The PDK used here is ASAP7 with modified .lib files: the timing, capacitance and power values were changed, while the .lef, .gds and wire RC files are unchanged. All results below are for the modified .lib, and differ from what the original PDK gives.

===== config.mk =====
export PLATFORM = asap7
export DESIGN_NAME = execution_stage_md
export DESIGN_NICKNAME = d
export VERILOG_FILES = /design/src/rtl/execution_stage_md.sv
export SDC_FILE = /design/constraint.sdc
export NUM_CORES = 2
export LEC_CHECK = 0
export ABC_AREA = 0
export BUFFER_PORTS_ARGS = -buffer_cell BUFx2_ASAP7_75t_R
export CAP_MARGIN = 20
export CORE_AREA = 1.5 1.5 72.2 37.1
export CORNER = TC
export CTS_CLUSTER_DIAMETER = 8
export DETAILED_ROUTE_END_ITERATION = 7
export DIE_AREA = 0 0 73.7 38.6
export PLACE_DENSITY = 0.71
export SLEW_MARGIN = 20
export SYNTH_ARGS = -nofsm -noshare
export SYNTH_HDL_FRONTEND = slang
export SYNTH_SLANG_ARGS = --single-unit
export TC_NLDM_LIB_FILES = /design/modified/asap7sc7p5t_AO_RVT_TT_nldm_211120.lib /design/modified/asap7sc7p5t_INVBUF_RVT_TT_nldm_220122.lib /design/modified/asap7sc7p5t_OA_RVT_TT_nldm_211120.lib /design/modified/asap7sc7p5t_SIMPLE_RVT_TT_nldm_211120.lib /design/modified/asap7sc7p5t_SEQ_RVT_TT_nldm_220123.lib

===== constraint.sdc =====
# times in ps, capacitances in fF
create_clock -name CLK -period 3530 [get_ports CLK]
set_clock_uncertainty 5 [all_clocks]
set_input_delay 353 -clock CLK [delete_from_list [all_inputs] [get_ports CLK]]
set_output_delay 353 -clock CLK [all_outputs]
set_load 1 [all_outputs]

===== src/rtl/execution_stage_md.sv =====
// Execution stage: operand forwarding muxes, the base ALU, an iterative RV32M
// multiply/divide unit and the EX/MEM pipeline register.
//
// ALU_INSTRUCTION encoding:
//   0 ADD  1 SUB  2 SLL  3 SLT  4 SLTU  5 XOR  6 SRL  7 SRA  8 OR  9 AND
//   10 BEQ 11 BNE 12 BLT 13 BGE 14 BLTU 15 BGEU (branch flag only, alu_out = 0)
//   any other value: alu_out = 0, no branch
module execution_stage_md #(
  parameter int unsigned NUM_FWD = 4,
  parameter logic        HIGH    = 1'b1,
  parameter logic        LOW     = 1'b0,
  localparam int unsigned SEL_W  = $clog2(NUM_FWD + 2)
) (
  input  logic                   CLK,
  input  logic                   RST_N,
  input  logic                   STALL_IN,
  input  logic                   CLEAR_IN,
  input  logic                   VALID_IN,
  input  logic [31:0]            PC_IN,
  input  logic [31:0]            RS1_DATA,
  input  logic [31:0]            RS2_DATA,
  input  logic [31:0]            IMM_DATA,
  input  logic [32*NUM_FWD-1:0]  RS1_FWD_DATA,
  input  logic [32*NUM_FWD-1:0]  RS2_FWD_DATA,
  input  logic [SEL_W-1:0]       IN1_SELECT,
  input  logic [SEL_W-1:0]       IN2_SELECT,
  input  logic [4:0]             ALU_INSTRUCTION,
  input  logic                   MD_EN,
  input  logic [2:0]             MD_OP,
  input  logic [4:0]             RD_ADDRESS_IN,
  input  logic [2:0]             DATA_CACHE_LOAD_IN,
  input  logic [1:0]             DATA_CACHE_STORE_IN,
  input  logic [31:0]            DATA_CACHE_STORE_DATA_IN,
  input  logic                   WRITE_BACK_MUX_SELECT_IN,
  input  logic                   RD_WRITE_ENABLE_IN,
  output logic                   MD_BUSY,
  output logic                   BRANCH_TAKEN,
  output logic                   VALID_OUT,
  output logic [31:0]            RESULT_OUT,
  output logic [4:0]             RD_ADDRESS_OUT,
  output logic [2:0]             DATA_CACHE_LOAD_OUT,
  output logic [1:0]             DATA_CACHE_STORE_OUT,
  output logic [31:0]            DATA_CACHE_STORE_DATA_OUT,
  output logic                   WRITE_BACK_MUX_SELECT_OUT,
  output logic                   RD_WRITE_ENABLE_OUT
);

  typedef enum logic [1:0] {StIdle, StMul, StDiv, StDone} state_e;

  logic stall, clear, valid_in, md_en;
  assign stall    = (STALL_IN == HIGH);
  assign clear    = (CLEAR_IN == HIGH);
  assign valid_in = (VALID_IN == HIGH);
  assign md_en    = (MD_EN == HIGH);

  logic [31:0] in1, in2;

  // Operand muxes; selects past the last forwarding slice give zero.
  always_comb begin
    in1 = '0;
    in2 = '0;
    if (32'(IN1_SELECT) == 32'd0) in1 = RS1_DATA;
    if (32'(IN1_SELECT) == 32'd1) in1 = PC_IN;
    if (32'(IN2_SELECT) == 32'd0) in2 = RS2_DATA;
    if (32'(IN2_SELECT) == 32'd1) in2 = IMM_DATA;
    for (int k = 0; k < NUM_FWD; k++) begin
      if (32'(IN1_SELECT) == k + 2) in1 = RS1_FWD_DATA[32*k +: 32];
      if (32'(IN2_SELECT) == k + 2) in2 = RS2_FWD_DATA[32*k +: 32];
    end
  end

  logic [31:0] alu_out;
  logic        alu_branch;

  // Base ALU and branch comparator.
  always_comb begin
    alu_out    = '0;
    alu_branch = 1'b0;
    case (ALU_INSTRUCTION)
      5'd0:  alu_out = in1 + in2;
      5'd1:  alu_out = in1 - in2;
      5'd2:  alu_out = in1 << in2[4:0];
      5'd3:  alu_out = {31'b0, ($signed(in1) < $signed(in2))};
      5'd4:  alu_out = {31'b0, (in1 < in2)};
      5'd5:  alu_out = in1 ^ in2;
      5'd6:  alu_out = in1 >> in2[4:0];
      5'd7:  alu_out = $signed(in1) >>> in2[4:0];
      5'd8:  alu_out = in1 | in2;
      5'd9:  alu_out = in1 & in2;
      5'd10: alu_branch = (in1 == in2);
      5'd11: alu_branch = (in1 != in2);
      5'd12: alu_branch = ($signed(in1) < $signed(in2));
      5'd13: alu_branch = ($signed(in1) >= $signed(in2));
      5'd14: alu_branch = (in1 < in2);
      5'd15: alu_branch = (in1 >= in2);
      default: ;
    endcase
  end

  assign BRANCH_TAKEN = (alu_branch && valid_in && !md_en) ? HIGH : LOW;

  state_e      state_q, state_d;
  logic [5:0]  cnt_q, cnt_d;
  logic [31:0] op_a_q, op_a_d, op_b_q, op_b_d;
  logic [2:0]  md_op_q, md_op_d;
  logic [63:0] prod_q, prod_d;
  logic [31:0] quo_q, quo_d, rem_q, rem_d;

  logic accept, md_busy;
  assign accept  = (state_q == StIdle) && valid_in && md_en && !stall && !clear;
  assign md_busy = accept || (state_q == StMul) || (state_q == StDiv);
  assign MD_BUSY = md_busy ? HIGH : LOW;

  // Multiplier operands are extended to 64 bits so one unsigned product
  // covers all four signedness combinations.
  logic [63:0] mul_a, mul_b, product;
  assign mul_a   = {{32{(md_op_q[1:0] != 2'b11) & op_a_q[31]}}, op_a_q};
  assign mul_b   = {{32{!md_op_q[1] & op_b_q[31]}}, op_b_q};
  assign product = mul_a * mul_b;

  // Restoring divider step on magnitudes; quo_q shifts the dividend out
  // while quotient bits shift in.
  logic        a_neg, b_neg, fits;
  logic [31:0] divisor_mag;
  logic [32:0] shifted;
  logic [33:0] diff;
  assign a_neg       = !md_op_q[0] & op_a_q[31];
  assign b_neg       = !md_op_q[0] & op_b_q[31];
  assign divisor_mag = b_neg ? -op_b_q : op_b_q;
  assign shifted     = {rem_q, quo_q[31]};
  assign diff        = {1'b0, shifted} - {2'b00, divisor_mag};
  // Partial remainder stays below the divisor, so any bit above 31 means negative.
  assign fits        = (diff[33:32] == 2'b00);

  logic [31:0] md_result;

  // Result selection and sign fix-up, valid while in StDone.
  always_comb begin
    md_result = '0;
    if (!md_op_q[2]) begin
      md_result = (md_op_q[1:0] == 2'b00) ? prod_q[31:0] : prod_q[63:32];
    end else if (op_b_q == '0) begin
      md_result = md_op_q[1] ? op_a_q : '1;
    end else if (md_op_q[1]) begin
      md_result = a_neg ? -rem_q : rem_q;
    end else begin
      md_result = (a_neg ^ b_neg) ? -quo_q : quo_q;
    end
  end

  // Multiply/divide FSM next state and datapath updates.
  always_comb begin
    state_d = state_q;
    cnt_d   = cnt_q;
    op_a_d  = op_a_q;
    op_b_d  = op_b_q;
    md_op_d = md_op_q;
    prod_d  = prod_q;
    quo_d   = quo_q;
    rem_d   = rem_q;
    case (state_q)
      StIdle: begin
        if (accept) begin
          op_a_d  = in1;
          op_b_d  = in2;
          md_op_d = MD_OP;
          cnt_d   = '0;
          rem_d   = '0;
          quo_d   = (!MD_OP[0] && in1[31]) ? -in1 : in1;
          state_d = MD_OP[2] ? StDiv : StMul;
        end
      end
      StMul: begin
        if (!stall) begin
          if (clear) begin
            state_d = StIdle;
          end else begin
            prod_d  = product;
            state_d = StDone;
          end
        end
      end
      StDiv: begin
        if (!stall) begin
          if (clear) begin
            state_d = StIdle;
          end else begin
            quo_d = {quo_q[30:0], fits};
            rem_d = fits ? diff[31:0] : shifted[31:0];
            cnt_d = cnt_q + 6'd1;
            if (cnt_q == 6'd31) state_d = StDone;
          end
        end
      end
      StDone: begin
        if (!stall) state_d = StIdle;
      end
      default: state_d = StIdle;
    endcase
  end

  // FSM and multiply/divide datapath registers.
  always_ff @(posedge CLK or negedge RST_N) begin
    if (!RST_N) begin
      state_q <= StIdle;
      cnt_q   <= '0;
      op_a_q  <= '0;
      op_b_q  <= '0;
      md_op_q <= '0;
      prod_q  <= '0;
      quo_q   <= '0;
      rem_q   <= '0;
    end else begin
      state_q <= state_d;
      cnt_q   <= cnt_d;
      op_a_q  <= op_a_d;
      op_b_q  <= op_b_d;
      md_op_q <= md_op_d;
      prod_q  <= prod_d;
      quo_q   <= quo_d;
      rem_q   <= rem_d;
    end
  end

  // EX/MEM register: stall holds, clear zeroes, busy inserts a bubble.
  always_ff @(posedge CLK or negedge RST_N) begin
    if (!RST_N) begin
      VALID_OUT                 <= LOW;
      RESULT_OUT                <= '0;
      RD_ADDRESS_OUT            <= '0;
      DATA_CACHE_LOAD_OUT       <= '0;
      DATA_CACHE_STORE_OUT      <= '0;
      DATA_CACHE_STORE_DATA_OUT <= '0;
      WRITE_BACK_MUX_SELECT_OUT <= LOW;
      RD_WRITE_ENABLE_OUT       <= LOW;
    end else if (!stall) begin
      if (clear) begin
        VALID_OUT                 <= LOW;
        RESULT_OUT                <= '0;
        RD_ADDRESS_OUT            <= '0;
        DATA_CACHE_LOAD_OUT       <= '0;
        DATA_CACHE_STORE_OUT      <= '0;
        DATA_CACHE_STORE_DATA_OUT <= '0;
        WRITE_BACK_MUX_SELECT_OUT <= LOW;
        RD_WRITE_ENABLE_OUT       <= LOW;
      end else if (md_busy) begin
        VALID_OUT            <= LOW;
        RD_WRITE_ENABLE_OUT  <= LOW;
        DATA_CACHE_STORE_OUT <= '0;
      end else begin
        VALID_OUT                 <= VALID_IN;
        RESULT_OUT                <= (state_q == StDone) ? md_result : alu_out;
        RD_ADDRESS_OUT            <= RD_ADDRESS_IN;
        DATA_CACHE_LOAD_OUT       <= DATA_CACHE_LOAD_IN;
        DATA_CACHE_STORE_OUT      <= DATA_CACHE_STORE_IN;
        DATA_CACHE_STORE_DATA_OUT <= DATA_CACHE_STORE_DATA_IN;
        WRITE_BACK_MUX_SELECT_OUT <= WRITE_BACK_MUX_SELECT_IN;
        RD_WRITE_ENABLE_OUT       <= RD_WRITE_ENABLE_IN;
      end
    end
  end

endmodule


===== asap7_excerpts/config.mk =====
# From asap7/config.mk (excerpt)
# The design's config.mk overrides what is set with ?=.
export DONT_USE_CELLS          = *x1p*_ASAP7* *xp*_ASAP7*
export DONT_USE_CELLS          += SDF* ICG*
export IO_PLACER_H             ?= M4
export IO_PLACER_V             ?= M5
export PLACE_DENSITY ?= 0.60
export MIN_ROUTING_LAYER       ?= M2
export MIN_CLK_ROUTING_LAYER   ?= M4
export MAX_ROUTING_LAYER       ?= M7

===== asap7_excerpts/tech.lef =====
# From asap7/lef/asap7_tech_1x_201209.lef (excerpt)
LAYER M2
  TYPE ROUTING ;
  DIRECTION HORIZONTAL ;
  WIDTH 0.018 ;
  PITCH 0.045 0.036 ;
END M2
LAYER M3
  TYPE ROUTING ;
  DIRECTION VERTICAL ;
  PITCH 0.036 ;
  WIDTH 0.018 ;
END M3
LAYER M4
  TYPE ROUTING ;
  DIRECTION HORIZONTAL ;
  PITCH 0.048 ;
  WIDTH 0.024 ;
END M4
LAYER M5
  TYPE ROUTING ;
  DIRECTION VERTICAL ;
  PITCH 0.048 ;
  WIDTH 0.024 ;
END M5
LAYER M6
  TYPE ROUTING ;
  DIRECTION HORIZONTAL ;
  PITCH 0.064 ;
  WIDTH 0.032 ;
END M6
LAYER M7
  TYPE ROUTING ;
  DIRECTION VERTICAL ;
  PITCH 0.064 ;
  WIDTH 0.032 ;
  TYPE ROUTING ;
  DIRECTION VERTICAL ;
END M7
# From asap7/lef/asap7sc7p5t_28_R_1x_220121a.lef (excerpt)
SITE asap7sc7p5t
  CLASS CORE ;
  SIZE 0.054 BY 0.270 ;
END asap7sc7p5t

===== asap7_excerpts/setRC.tcl =====
# From asap7/setRC.tcl (excerpt)
# kohm/um and fF/um, for estimates until the routed wires are extracted.
set_layer_rc -layer M2 -resistance 4.62311E-02 -capacitance 1.84542E-01
set_layer_rc -layer M3 -resistance 3.63251E-02 -capacitance 1.53955E-01
set_layer_rc -layer M4 -resistance 2.03083E-02 -capacitance 1.89434E-01
set_layer_rc -layer M5 -resistance 1.93005E-02 -capacitance 1.71593E-01
set_layer_rc -layer M6 -resistance 1.18619E-02 -capacitance 1.76146E-01
set_layer_rc -layer M7 -resistance 1.25311E-02 -capacitance 1.47030E-01
set_wire_rc -signal -resistance 3.23151E-02 -capacitance 1.73323E-01
set_wire_rc -clock -resistance 5.13971E-02 -capacitance 1.44549E-01

===== asap7_excerpts/modified/cells.lib =====
/* modified .lib (not the original values) */
/* An excerpt, not the whole library; the values are the modified ones that the flow read. It holds,
   for a selection of cell families, the type with the most instances after synthesis. Some cells of
   the worst setup path after synthesis are included. Delay tables are given for some arcs of that
   path, cut to the rows and columns near its slews and loads. Where several tables fit an arc's
   edges, the slowest sets its delay; tables that set no delay on this path are left out. Further
   tables are examples, with their first few index points only. Units and nominal conditions, the
   same in each file, are given once. Other cells, attributes and tables are omitted. */
/* /design/modified/asap7sc7p5t_AO_RVT_TT_nldm_211120.lib (modified) */
library (asap7sc7p5t_AO_RVT_TT_nldm_211120) {
  delay_model : table_lookup;
  capacitive_load_unit (1,ff);
  leakage_power_unit : "1pW";
  time_unit : "1ps";
  voltage_unit : "1V";
  input_threshold_pct_fall : 50;
  input_threshold_pct_rise : 50;
  nom_voltage : 0.7;
  output_threshold_pct_fall : 50;
  output_threshold_pct_rise : 50;
  slew_lower_threshold_pct_fall : 10;
  slew_lower_threshold_pct_rise : 10;
  slew_upper_threshold_pct_fall : 90;
  slew_upper_threshold_pct_rise : 90;
  lu_table_template (delay_template_7x7_x1) {
    variable_1 : input_net_transition;
    variable_2 : total_output_net_capacitance;
  }
  cell (AO21x1_ASAP7_75t_R) {
    area : 0.08748;
    leakage_power () {
      value : 135.893;
    }
    pin (Y) {
      direction : output;
      function : "(A1 * A2) + (B)";
    }
    pin (A1) {
      direction : input;
      capacitance : 0.578266;
      rise_capacitance : 0.578266;
      fall_capacitance : 0.569378;
    }
    pin (A2) {
      direction : input;
      capacitance : 0.592821;
      rise_capacitance : 0.592821;
      fall_capacitance : 0.592394;
    }
    pin (B) {
      direction : input;
      capacitance : 0.593566;
      rise_capacitance : 0.58709;
      fall_capacitance : 0.593566;
    }
  }
  cell (AO32x1_ASAP7_75t_R) {
    area : 0.11664;
    pin (Y) {
      direction : output;
      function : "(A1 * A2 * A3) + (B1 * B2)";
      timing () {
        related_pin : "B1";
        timing_sense : positive_unate;
        timing_type : combinational;
        when : "(A1 * A2 * !A3 * B2)";
        cell_fall (delay_template_7x7_x1) {
          index_1 ("10, 20, 40");
          index_2 ("0.72, 1.44");
          values ( \
            "36.0467, 40.3513", \
            "39.6049, 43.7986", \
            "47.5677, 51.7445" \
          );
        }
      }
    }
    pin (A1) {
      direction : input;
      capacitance : 0.522495;
      rise_capacitance : 0.518451;
      fall_capacitance : 0.522495;
    }
    pin (A2) {
      direction : input;
      capacitance : 0.433547;
      rise_capacitance : 0.433547;
      fall_capacitance : 0.429709;
    }
    pin (A3) {
      direction : input;
      capacitance : 0.48394;
      rise_capacitance : 0.48394;
      fall_capacitance : 0.479493;
    }
    pin (B1) {
      direction : input;
      capacitance : 0.460773;
      rise_capacitance : 0.460773;
      fall_capacitance : 0.460758;
    }
    pin (B2) {
      direction : input;
      capacitance : 0.417178;
      rise_capacitance : 0.417178;
      fall_capacitance : 0.411293;
    }
  }
}
/* /design/modified/asap7sc7p5t_INVBUF_RVT_TT_nldm_220122.lib (modified) */
library (asap7sc7p5t_INVBUF_RVT_TT_nldm_211120) {
  lu_table_template (delay_template_7x7_x1) {
    variable_1 : input_net_transition;
    variable_2 : total_output_net_capacitance;
  }
  cell (BUFx2_ASAP7_75t_R) {
    area : 0.0729;
    leakage_power () {
      value : 174.625;
    }
    pin (Y) {
      direction : output;
      function : "A";
      timing () {
        related_pin : "A";
        timing_sense : positive_unate;
        timing_type : combinational;
        cell_rise (delay_template_7x7_x1) {
          index_1 ("20, 40, 80");
          index_2 ("2.88, 5.76, 11.52, 23.04");
          values ( \
            "28.8319, 35.6347, 48.6351, 74.4861", \
            "35.0752, 41.9489, 55.0049, 80.7896", \
            "43.4914, 50.4149, 63.5411, 89.3867" \
          );
        }
      }
    }
    pin (A) {
      direction : input;
      capacitance : 0.448794;
      rise_capacitance : 0.448794;
      fall_capacitance : 0.448753;
    }
  }
  cell (INVx1_ASAP7_75t_R) {
    area : 0.04374;
    leakage_power () {
      value : 80.3193;
    }
    pin (Y) {
      direction : output;
      function : "!A";
      timing () {
        related_pin : "A";
        timing_sense : negative_unate;
        timing_type : combinational;
        cell_fall (delay_template_7x7_x1) {
          index_1 ("40, 80");
          index_2 ("1.44, 2.88");
          values ( \
            "19.4266, 26.7957", \
            "25.8525, 36.1843" \
          );
        }
      }
    }
    pin (A) {
      direction : input;
      capacitance : 0.508341;
      rise_capacitance : 0.508341;
      fall_capacitance : 0.508111;
    }
  }
}
/* /design/modified/asap7sc7p5t_OA_RVT_TT_nldm_211120.lib (modified) */
library (asap7sc7p5t_OA_RVT_TT_nldm_211120) {
  lu_table_template (delay_template_7x7_x1) {
    variable_1 : input_net_transition;
    variable_2 : total_output_net_capacitance;
  }
  cell (OA21x2_ASAP7_75t_R) {
    area : 0.10206;
    leakage_power () {
      value : 284.515;
    }
    pin (Y) {
      direction : output;
      function : "(A1 * B) + (A2 * B)";
      timing () {
        related_pin : "A1";
        timing_sense : positive_unate;
        timing_type : combinational;
        cell_fall (delay_template_7x7_x1) {
          index_1 ("5, 10, 20, 40");
          index_2 ("1.44, 2.88");
          values ( \
            "32.9256, 37.7369", \
            "34.6612, 39.4592", \
            "38.1438, 42.9361", \
            "44.4895, 49.3151" \
          );
        }
      }
    }
    pin (A1) {
      direction : input;
      capacitance : 0.560231;
      rise_capacitance : 0.552616;
      fall_capacitance : 0.560231;
    }
    pin (A2) {
      direction : input;
      capacitance : 0.59074;
      rise_capacitance : 0.589763;
      fall_capacitance : 0.59074;
    }
    pin (B) {
      direction : input;
      capacitance : 0.578381;
      rise_capacitance : 0.578381;
      fall_capacitance : 0.570762;
    }
  }
}
/* /design/modified/asap7sc7p5t_SIMPLE_RVT_TT_nldm_211120.lib (modified) */
library (asap7sc7p5t_SIMPLE_RVT_TT_nldm_211120) {
  lu_table_template (delay_template_7x7_x1) {
    variable_1 : input_net_transition;
    variable_2 : total_output_net_capacitance;
  }
  power_lut_template (power_template_7x7_x1) {
    variable_1 : input_transition_time;
    variable_2 : total_output_net_capacitance;
  }
  cell (AND2x2_ASAP7_75t_R) {
    area : 0.08748;
    leakage_power () {
      value : 161.769;
    }
    pin (Y) {
      direction : output;
      function : "(A * B)";
      timing () {
        related_pin : "B";
        timing_sense : positive_unate;
        timing_type : combinational;
        cell_fall (delay_template_7x7_x1) {
          index_1 ("20, 40");
          index_2 ("2.88, 5.76");
          values ( \
            "56.0264, 66.8579", \
            "69.4239, 80.222" \
          );
        }
      }
    }
    pin (A) {
      direction : input;
      capacitance : 0.45916;
      rise_capacitance : 0.45916;
      fall_capacitance : 0.446598;
    }
    pin (B) {
      direction : input;
      capacitance : 0.500006;
      rise_capacitance : 0.499724;
      fall_capacitance : 0.500006;
    }
  }
  cell (FAx1_ASAP7_75t_R) {
    area : 0.20412;
    leakage_power () {
      value : 199.458;
    }
    pin (CON) {
      direction : output;
      function : "(!A * !B) + (!A * !CI) + (!B * !CI)";
      timing () {
        related_pin : "CI";
        timing_sense : negative_unate;
        timing_type : combinational;
        when : "(!A * B)";
        cell_rise (delay_template_7x7_x1) {
          index_1 ("10, 20");
          index_2 ("0.72, 1.44");
          values ( \
            "26.094, 33.6409", \
            "30.0174, 37.6776" \
          );
        }
      }
      internal_power () {
        related_pin : "CI";
        when : "(!A * B)";
        rise_power (power_template_7x7_x1) {
          index_1 ("5, 10, 20");
          index_2 ("0.72, 1.44");
          values ( \
            "0.273857, 0.27492", \
            "0.27192, 0.272856", \
            "0.266009, 0.268848" \
          );
        }
      }
    }
    pin (SN) {
      direction : output;
      function : "(A * B * !CI) + (A * !B * CI) + (!A * B * CI) + (!A * !B * !CI)";
    }
    pin (A) {
      direction : input;
      capacitance : 1.80869;
      rise_capacitance : 1.80506;
      fall_capacitance : 1.80869;
    }
    pin (B) {
      direction : input;
      capacitance : 1.97674;
      rise_capacitance : 1.9759;
      fall_capacitance : 1.97674;
    }
    pin (CI) {
      direction : input;
      capacitance : 1.47952;
      rise_capacitance : 1.47738;
      fall_capacitance : 1.47952;
    }
  }
  cell (NAND2x1_ASAP7_75t_R) {
    area : 0.08748;
    leakage_power () {
      value : 148.714;
    }
    pin (Y) {
      direction : output;
      function : "(!A) + (!B)";
      timing () {
        related_pin : "A";
        timing_sense : negative_unate;
        timing_type : combinational;
        cell_rise (delay_template_7x7_x1) {
          index_1 ("5, 10");
          index_2 ("0.72, 1.44, 2.88");
          values ( \
            "13.2827, 17.0769, 24.4772", \
            "15.4784, 19.3971, 26.7727" \
          );
        }
      }
    }
    pin (A) {
      direction : input;
      capacitance : 0.891165;
      rise_capacitance : 0.891165;
      fall_capacitance : 0.858574;
    }
    pin (B) {
      direction : input;
      capacitance : 0.891298;
      rise_capacitance : 0.889959;
      fall_capacitance : 0.891298;
    }
  }
  cell (NOR2x1_ASAP7_75t_R) {
    area : 0.08748;
    leakage_power () {
      value : 159.202;
    }
    pin (Y) {
      direction : output;
      function : "(!A * !B)";
      timing () {
        related_pin : "A";
        timing_sense : negative_unate;
        timing_type : combinational;
        cell_rise (delay_template_7x7_x1) {
          index_1 ("5, 10");
          index_2 ("0.72, 1.44");
          values ( \
            "14.434, 18.7974", \
            "16.7724, 21.1703" \
          );
        }
      }
      internal_power () {
        related_pin : "B";
        rise_power (power_template_7x7_x1) {
          index_1 ("5, 10");
          index_2 ("0.72, 1.44, 2.88");
          values ( \
            "0.266855, 0.272085, 0.275843", \
            "0.258394, 0.266442, 0.268674" \
          );
        }
      }
    }
    pin (A) {
      direction : input;
      capacitance : 0.931265;
      rise_capacitance : 0.896281;
      fall_capacitance : 0.931265;
    }
    pin (B) {
      direction : input;
      capacitance : 0.945977;
      rise_capacitance : 0.945977;
      fall_capacitance : 0.94368;
    }
  }
  cell (OR2x2_ASAP7_75t_R) {
    area : 0.08748;
    leakage_power () {
      value : 177.219;
    }
    pin (Y) {
      direction : output;
      function : "(A) + (B)";
      timing () {
        related_pin : "A";
        timing_sense : positive_unate;
        timing_type : combinational;
        cell_rise (delay_template_7x7_x1) {
          index_1 ("5, 10, 20");
          index_2 ("1.44, 2.88");
          values ( \
            "32.7077, 38.6717", \
            "35.8264, 41.8185", \
            "41.7792, 47.694" \
          );
        }
      }
    }
    pin (A) {
      direction : input;
      capacitance : 0.374971;
      rise_capacitance : 0.366639;
      fall_capacitance : 0.374971;
    }
    pin (B) {
      direction : input;
      capacitance : 0.385365;
      rise_capacitance : 0.385365;
      fall_capacitance : 0.384474;
    }
  }
  cell (TIEHIx1_ASAP7_75t_R) {
    area : 0.04374;
    leakage_power () {
      value : 1.27141;
    }
    pin (H) {
      direction : output;
      function : "1";
    }
  }
  cell (XNOR2x2_ASAP7_75t_R) {
    area : 0.16038;
    leakage_power () {
      value : 229.441;
    }
    pin (Y) {
      direction : output;
      function : "(A * B) + (!A * !B)";
      timing () {
        related_pin : "B";
        timing_sense : positive_unate;
        timing_type : combinational;
        when : "A";
        cell_fall (delay_template_7x7_x1) {
          index_1 ("10, 20");
          index_2 ("1.44, 2.88");
          values ( \
            "31.5021, 35.6669", \
            "34.2951, 38.4672" \
          );
        }
      }
    }
    pin (A) {
      direction : input;
      capacitance : 0.807304;
      rise_capacitance : 0.803766;
      fall_capacitance : 0.807304;
    }
    pin (B) {
      direction : input;
      capacitance : 0.780489;
      rise_capacitance : 0.780489;
      fall_capacitance : 0.693689;
    }
  }
}
/* /design/modified/asap7sc7p5t_SEQ_RVT_TT_nldm_220123.lib (modified) */
library (asap7sc7p5t_SEQ_RVT_TT_nldm_220123) {
  lu_table_template (delay_template_7x7) {
    variable_1 : input_net_transition;
    variable_2 : total_output_net_capacitance;
  }
  power_lut_template (passive_power_template_7x1) {
    variable_1 : input_transition_time;
  }
  cell (DFFASRHQNx1_ASAP7_75t_R) {
    area : 0.37908;
    leakage_power () {
      value : 268.356;
    }
    pin (QN) {
      direction : output;
      function : "IQN";
      timing () {
        related_pin : "CLK";
        timing_sense : non_unate;
        timing_type : rising_edge;
        cell_rise (delay_template_7x7) {
          index_1 ("5, 10, 20");
          index_2 ("0.72, 1.44");
          values ( \
            "100.008, 110.122", \
            "103.371, 113.481", \
            "109.914, 120.058" \
          );
        }
      }
    }
    pin (CLK) {
      direction : input;
      capacitance : 0.324029;
      rise_capacitance : 0.324029;
      fall_capacitance : 0.322767;
      internal_power () {
        when : "(!D * !RESETN * !SETN * !QN)";
        rise_power (passive_power_template_7x1) {
          index_1 ("5, 10, 20");
          values ( \
            "0.277695, 0.274672, 0.269597" \
          );
        }
      }
    }
    pin (D) {
      direction : input;
      capacitance : 0.393175;
      rise_capacitance : 0.393175;
      fall_capacitance : 0.391128;
    }
    pin (RESETN) {
      direction : input;
      capacitance : 0.517853;
      rise_capacitance : 0.517853;
      fall_capacitance : 0.516127;
    }
    pin (SETN) {
      direction : input;
      capacitance : 0.755615;
      rise_capacitance : 0.754068;
      fall_capacitance : 0.755615;
    }
    ff (IQN,IQNN) {
      clear : "!SETN";
      clocked_on : "CLK";
      next_state : "!D";
      preset : "!RESETN";
    }
  }
}

# results with the modified .lib
* Yosys cells after proc, flatten, opt, wreduce, memory -nomap -nowiden
Index checks and enable logic that the tools add are counted.
Word-level totals: bits in registers 280, latch bits 0, bits in writable memories 0, memory bits (read-only) 0, bits of input ports 448, memories 0
Operators by class: $add $sub $neg 8, multipliers 1, divide/modulo/power cells 0, $lt $le $gt $ge 4, equal/unequal tests 39, shift operators 3, mux-type cells 64, bitwise operators 10, reduce and logical (&&, ||, !) cells 28
Operators with widths (number):
- $mux 32 | 33
- $pmux 32 s10 | 1
- $neg 32->32 | 4
- $pmux 32 s2 | 2
- $ge 32x32->1 | 2
- $lt 32x32->1 | 2
- $mul 33x33->64 | 1
- $eq 5x4->1 const B | 8
- $sub 33x32->34 | 1
- $add 32x32->32 | 1
- $and 32x32->32 | 1
- $eq 32x32->1 | 1
- $logic_not 32->1 | 1
- $ne 32x32->1 | 1
- $or 32x32->32 | 1
- $shl 32x5->32 | 1
- $shr 32x5->32 | 1
- $sshr 32x5->32 | 1
- $sub 32x32->32 | 1
- $xor 32x32->32 | 1
- $eq 5x3->1 const B | 4
- $mux 2 | 10
- $mux 6 | 3
- $ne 2x2->1 const B | 7
- other kinds (30) | 68

* Depth between registers and ports, before layout
depth after elaboration 12, mapped depth 38, mapped depth without buffers 34

* Worst setup path after synthesis
OpenSTA, ideal clock, no wires.
path type input to output, start point input port IN2_SELECT[2], end point output port BRANCH_TAKEN, data arrival time 1477.1 ps, data required time 3172.0 ps, setup slack 1694.9 ps, cell stages on the path 30, path buffers 5, cells stage by stage BUFx2 -> AND2x2 -> AND2x2 -> AO32x1 -> AO221x1 -> AO221x1 -> INVx1 -> BUFx2 -> BUFx2 -> BUFx2 -> BUFx2 -> FAx1 -> INVx1 -> FAx1 -> MAJx2 -> MAJx2 -> MAJx2 -> MAJx2 -> FAx1 -> INVx1 -> OA21x2 -> OA21x2 -> OAI21x1 -> AOI21x1 -> OA21x2 -> OAI21x1 -> OA21x2 -> OAI21x1 -> XNOR2x2 -> AO32x1
On the way: longest elaborated chain between the ends 12, elaborated cells on any way between the ends 22, classes of those cells order compare (4); eq/ne (7); mux (8); reduce/logical (3)
RTL lines:
- from (decl) | line 26 | input logic [SEL_W-1:0] IN2_SELECT,
- $logic_not 3->1 | line 64 | if (32'(IN2_SELECT) == 32'd0) in2 = RS2_DATA;
- $mux 32 | line 64
- $mux 32 | line 65 | if (32'(IN2_SELECT) == 32'd1) in2 = IMM_DATA;
- $mux 32 (3 in a row) | line 68 | if (32'(IN2_SELECT) == k + 2) in2 = RS2_FWD_DATA[32*k +: 32];
- $mux 32 (*) | line 68
- $ge 32x32->1 (tied with other cells) | line 95 | 5'd15: alu_branch = (in1 >= in2);
- $pmux 1 s6 (*) | line 79 | case (ALU_INSTRUCTION)
- $logic_and 1x1->1 (*) (2 in a row) | line 100 | assign BRANCH_TAKEN = (alu_branch && valid_in && !md_en) ? HIGH : LOW;
- $mux 1 (*) | line 100
- to (decl) | line 37 | output logic BRANCH_TAKEN,
Mark *: on every way between the ends. The rest lies on a longest branch, timed or not.

* Worst setup path after layout
Ends and elaborated chain as after synthesis.

* Cells and area after synthesis, for the excerpt's cell types
Instances and area:
- INVx1 | number 2053, area of all instances 89.798 um^2
- NOR2x1 | number 1124, area of all instances 98.328 um^2
- FAx1 | number 1034, area of all instances 211.060 um^2
- BUFx2 | number 670, area of all instances 48.843 um^2
- AO21x1 | number 385, area of all instances 33.680 um^2
- XNOR2x2 | number 384, area of all instances 61.586 um^2
- OA21x2 | number 359, area of all instances 36.640 um^2
- NAND2x1 | number 359, area of all instances 31.405 um^2
- AND2x2 | number 311, area of all instances 27.206 um^2
- OR2x2 | number 286, area of all instances 25.019 um^2
- DFFASRHQNx1 | number 280, area of all instances 106.142 um^2
- AO32x1 | number 117, area of all instances 13.647 um^2
- TIEHIx1 | number 1, area of all instances 0.044 um^2
- other types (30) | number 1695, area of all instances 211.891 um^2
- all cells | number 9058, area of all instances 995.289 um^2

* Worst setup path after synthesis, arc by arc
OpenSTA, ideal clock, no wires.
Start of the path: path type input to output, arrival at the input port 353.0 ps
Arc by arc:
- BUFx2 | timing arc A to Y, edge in and out fall to fall, input slew 0.0 ps, fanout 7, output load 3.80 fF, arc delay 24.3 ps
- AND2x2 | timing arc A to Y, edge in and out fall to fall, input slew 19.5 ps, fanout 4, output load 1.89 fF, arc delay 53.5 ps
- AND2x2 | timing arc B to Y, edge in and out fall to fall, input slew 23.5 ps, fanout 9, output load 4.21 fF, arc delay 63.4 ps
- AO32x1 | timing arc B1 to Y, edge in and out fall to fall, input slew 38.8 ps, fanout 1, output load 0.50 fF, arc delay 45.8 ps
- AO221x1 | timing arc C to Y, edge in and out fall to fall, input slew 13.0 ps, fanout 1, output load 0.50 fF, arc delay 36.9 ps
- AO221x1 | timing arc C to Y, edge in and out fall to fall, input slew 13.2 ps, fanout 3, output load 1.40 fF, arc delay 42.4 ps
- INVx1 | timing arc A to Y, edge in and out fall to rise, input slew 20.5 ps, fanout 8, output load 4.08 fF, arc delay 28.4 ps
- BUFx2 | timing arc A to Y, edge in and out rise to rise, input slew 42.7 ps, fanout 10, output load 6.31 fF, arc delay 43.8 ps
- BUFx2 | timing arc A to Y, edge in and out rise to rise, input slew 35.9 ps, fanout 10, output load 6.21 fF, arc delay 41.7 ps
- BUFx2 | timing arc A to Y, edge in and out rise to rise, input slew 35.3 ps, fanout 10, output load 5.58 fF, arc delay 40.0 ps
- BUFx2 | timing arc A to Y, edge in and out rise to rise, input slew 32.3 ps, fanout 11, output load 7.51 fF, arc delay 43.5 ps
- FAx1 | timing arc CI to CON, edge in and out rise to fall, input slew 41.5 ps, fanout 2, output load 1.10 fF, arc delay 35.8 ps
- [... 6 more ...]
- FAx1 | timing arc CI to CON, edge in and out fall to rise, input slew 16.9 ps, fanout 1, output load 0.51 fF, arc delay 26.5 ps
- INVx1 | timing arc A to Y, edge in and out rise to fall, input slew 43.4 ps, fanout 3, output load 2.48 fF, arc delay 25.4 ps
- OA21x2 | timing arc A1 to Y, edge in and out fall to fall, input slew 28.6 ps, fanout 2, output load 1.37 fF, arc delay 40.6 ps
- OA21x2 | timing arc A1 to Y, edge in and out fall to fall, input slew 15.7 ps, fanout 3, output load 2.15 fF, arc delay 39.0 ps
- OAI21x1 | timing arc A1 to Y, edge in and out fall to rise, input slew 19.0 ps, fanout 1, output load 1.14 fF, arc delay 22.7 ps
- AOI21x1 | timing arc A1 to Y, edge in and out rise to fall, input slew 27.4 ps, fanout 5, output load 3.03 fF, arc delay 26.6 ps
- OA21x2 | timing arc A2 to Y, edge in and out fall to fall, input slew 33.3 ps, fanout 5, output load 3.70 fF, arc delay 51.6 ps
- OAI21x1 | timing arc A1 to Y, edge in and out fall to rise, input slew 26.5 ps, fanout 4, output load 2.60 fF, arc delay 34.1 ps
- OA21x2 | timing arc B to Y, edge in and out rise to rise, input slew 45.2 ps, fanout 1, output load 0.96 fF, arc delay 39.8 ps
- OAI21x1 | timing arc A2 to Y, edge in and out rise to fall, input slew 18.6 ps, fanout 1, output load 0.69 fF, arc delay 14.9 ps
- XNOR2x2 | timing arc B to Y, edge in and out fall to fall, input slew 18.4 ps, fanout 1, output load 0.48 fF, arc delay 31.1 ps
- AO32x1 | timing arc A3 to Y, edge in and out fall to fall, input slew 10.2 ps, fanout 1, output load 1.00 fF, arc delay 39.8 ps
End of the path: data arrival time 1477.1 ps, data required time 3172.0 ps, setup slack 1694.9 ps

# results with the modified .lib
==> impl_metrics.env <==
export IMPL_numCtsBuffers=18
export IMPL_dr_pass1_iters=6
export IMPL_cts_htree_levels=1
export IMPL_drv_cap=0
export IMPL_synth_cell_area_sq_um=995.3
export IMPL_drt_initial_drc_count=2674
export IMPL_yosys_register_bits=280
export IMPL_ys_flop_type="DFFASRHQNx1"
export IMPL_wl_m4_microns=9969
export IMPL_vias_per_cell=8.530
export IMPL_drive_above_1_share=0.2943
export IMPL_synth_seq_area_share=0.1066
export IMPL_crit_path_max_fanout=39
export IMPL_critical_path_top_delay_family="buffers and inverters"
export IMPL_setup_violations=0
export IMPL_cts_root_buf="BUFx16f"
export IMPL_grt_pass1_wl_microns=47520
export IMPL_synth_area_leaders="FAx1 (21%), DFFASRHQNx1 (11%), NOR2x1 (9.9%)"
export IMPL_status="completed"
export IMPL_postSynthAreaPerCell_sq_um=0.1099
export IMPL_antennaDiodeCount=0
export IMPL_clk_path_buf_depth=3
export IMPL_core_sq_um=2500
export IMPL_wl_m3_microns=12110
export IMPL_num_vias=83730
export IMPL_synth_compound_area_frac=0.1779
export IMPL_endpoint="BRANCH_TAKEN"
export IMPL_synth_comb_area_leader="adder cells"
export IMPL_synth_top_area_frac=0.2121
export IMPL_area_delta_synth_final_pct=4.545
export IMPL_cts_clk_slew_worst_paths_ps=18
export IMPL_num_io_pins=527
export IMPL_place_congestion=0.7460
export IMPL_holdBufCountCts=0
export IMPL_grt_pass1_vias=74400
export IMPL_reg2reg_from="op_b_q[0]"
export IMPL_rr_worst_depth=33
export IMPL_fin_tns_setup_ps=0
export IMPL_relSlewSlack=0.09340
export IMPL_finalCriticalPeriod_ps=2041
export IMPL_nFillCells=11830
export IMPL_yosysTopAreaCell="FAx1"
export IMPL_period_share=0.5783
export IMPL_arrival_ps=1683
export IMPL_critPathBufInv=8
export IMPL_synthCells=9058
export IMPL_postRouteAntennaNets=0
export IMPL_cts_setup_buffers=0
export IMPL_synth_common_cells="INVx1 (2,053), NOR2x1 (1,124), FAx1 (1,034), BUFx2 (670), AO21x1 (385)"
export IMPL_cp_start_kind="input pin"
export IMPL_yosys_area_share_simple=0.2334
export IMPL_fin_nets=10890
export IMPL_io_buffers=526
export IMPL_hpwl_microns=26880
export IMPL_wl_microns=33310
export IMPL_timing_final_max_slew_violations=0
export IMPL_ys_async_sr_fraction=1.000
export IMPL_dp_cells=9776
export IMPL_synth_adder_area_share=0.2395
export IMPL_grt_max_degree=107
export IMPL_start_util=0.3981
export IMPL_hp_class="reg2reg"
export IMPL_fp_dieW_microns=73.70
export IMPL_rsz0062_at_grt="no"
export IMPL_cts_resized=0
export IMPL_critPathMaxStageDelay_ps=134
export IMPL_die_area_sq_um=2845
export IMPL_setup_ws_ps=1489
export IMPL_r2r_end="prod_q[63]"
export IMPL_clock_sinks=280
export IMPL_end_kind="primary output"
export IMPL_synthXorXnorAreaFrac=0.1028
export IMPL_fin_cells=9815
export IMPL_track_usage=0.1369
export IMPL_wl_per_cell_microns=3.394
export IMPL_cp_num_cells=28
export IMPL_ys_warn_count=1
export IMPL_top_layer_used="M6"
export IMPL_required_ps=3172
export IMPL_r2r_slack_ps=1622
export IMPL_num_rows=131
export IMPL_insertion_delay_ps=100
export IMPL_max_freq_mhz=489.8
export IMPL_grt_overflow=0
export IMPL_slowest_stage="INVx1"
export IMPL_synthDistinctLibCells=43
export IMPL_critPathKind="in2out"
export IMPL_hold_viol=0
export IMPL_yosysMostFrequentCell="INVx1"
export IMPL_cts_tree="done"
export IMPL_place_ws_ps=1524
export IMPL_drc=0
export IMPL_crit_start="IN2_SELECT[2]"
export IMPL_wl_m2_microns=10050
export IMPL_max_slew_worst_pin_slew_ps=290.1
export IMPL_fp_dieH_microns=38.60
## how the worst min path moves through the flow
stage	endpoint	cells past startpoint	startpoint	slack, ps
2_1_floorplan	prod_q[5]	1	prod_q[5]	98
3_3_place_gp	prod_q[10]	1	prod_q[10]	101
3_5_place_dp	prod_q[8]	1	prod_q[8]	102
4_1_cts	prod_q[8]	1	prod_q[8]	102
5_1_grt	prod_q[8]	1	prod_q[8]	104
6_report	prod_q[8]	1	prod_q[8]	102
## worst register-to-register path: cells and delay by family, from the launching register on
kind | cells | stage delay [ps]
adders and majority gates | 7 | 559
and+or+nand+nor | 7 | 507
AOI/OAI and AO/OA | 12 | 415
xor gates and xnor gates | 4 | 177
DFF | 1 | 115
buffers and inverters | 3 | 90
## area by class of cell
type                    count  area [sq um]  share of cell area
flip-flops and latches    280         106.1              0.1020
well taps                 395         11.52             0.01107
tie cells                 280         12.25             0.01177
inverters                2053         89.86             0.08636
repair buffers            726         59.56             0.05724
clock buffers              21         8.194            0.007875
multi-input cells        6049         750.1              0.7209
clock inverters            11         2.916            0.002802
## layout by cell type, fill, tap and decap left out, types with 11 or more instances in the layout
cell type	count
AND2x2	311
AND3x1	194
AND4x1	36
AND5x1	18
AO21x1	383
AO221x1	149
AO22x1	84
AO32x1	117
AOI211x1	11
AOI21x1	93
AOI22x1	13
BUFx2	525
BUFx24	15
BUFx3	150
BUFx6f	45
DFFASRHQNx1	280
FAx1	1034
INVx1	2049
MAJx2	208
NAND2x1	359
NAND3x1	13
NOR2x1	1124
OA211x2	152
OA21x2	359
OA22x2	16
OAI21x1	102
OAI22x1	28
OR2x2	286
OR3x1	203
OR4x1	43
OR5x1	19
TIEHIx1	280
XNOR2x2	384
XOR2x2	253
## per-stage QoR
step                area [sq um]  utilization  hold slack [ps]
finish                      1041       0.4162            101.6
global route                1041       0.4162            103.6
floorplan                   1007            -            97.84
detailed placement          1028       0.4112            102.1
global placement            1027       0.4109            101.3
CTS                         1039       0.4156            101.6
## layer usage
metal	vias up	track usage
M1	26190	-
M2	45420	0.3194
M6	0	0.006632
M4	1206	0.1449
M7	-	0
M3	10650	0.2056
M5	266	0.01305
## flip-flops by register name (all words and copies together), names as in the netlist
| name | flops |
|---|---|
| RD_WRITE_ENABLE_OUT | 1 |
| state_q | 2 |
| VALID_OUT | 1 |
| prod_q | 64 |
| rem_q | 32 |
| DATA_CACHE_LOAD_OUT | 3 |
| md_op_q | 3 |
| DATA_CACHE_STORE_OUT | 2 |
| op_b_q | 32 |
| RESULT_OUT | 32 |
| RD_ADDRESS_OUT | 5 |
| quo_q | 32 |
| DATA_CACHE_STORE_DATA_OUT | 32 |
| cnt_q | 6 |
| WRITE_BACK_MUX_SELECT_OUT | 1 |
| op_a_q | 32 |
## logic make-up after synthesis
family | count (synthesis)
buffers and inverters | 2728
AOI/OAI and AO/OA | 1556
other | 1
xor gates and xnor gates | 638
and+or+nand+nor | 2613
adders and majority gates | 1242
DFF | 280
Power is not shown: default switching activity piles up to over one toggle a cycle in this logic, so the estimate is an artifact.
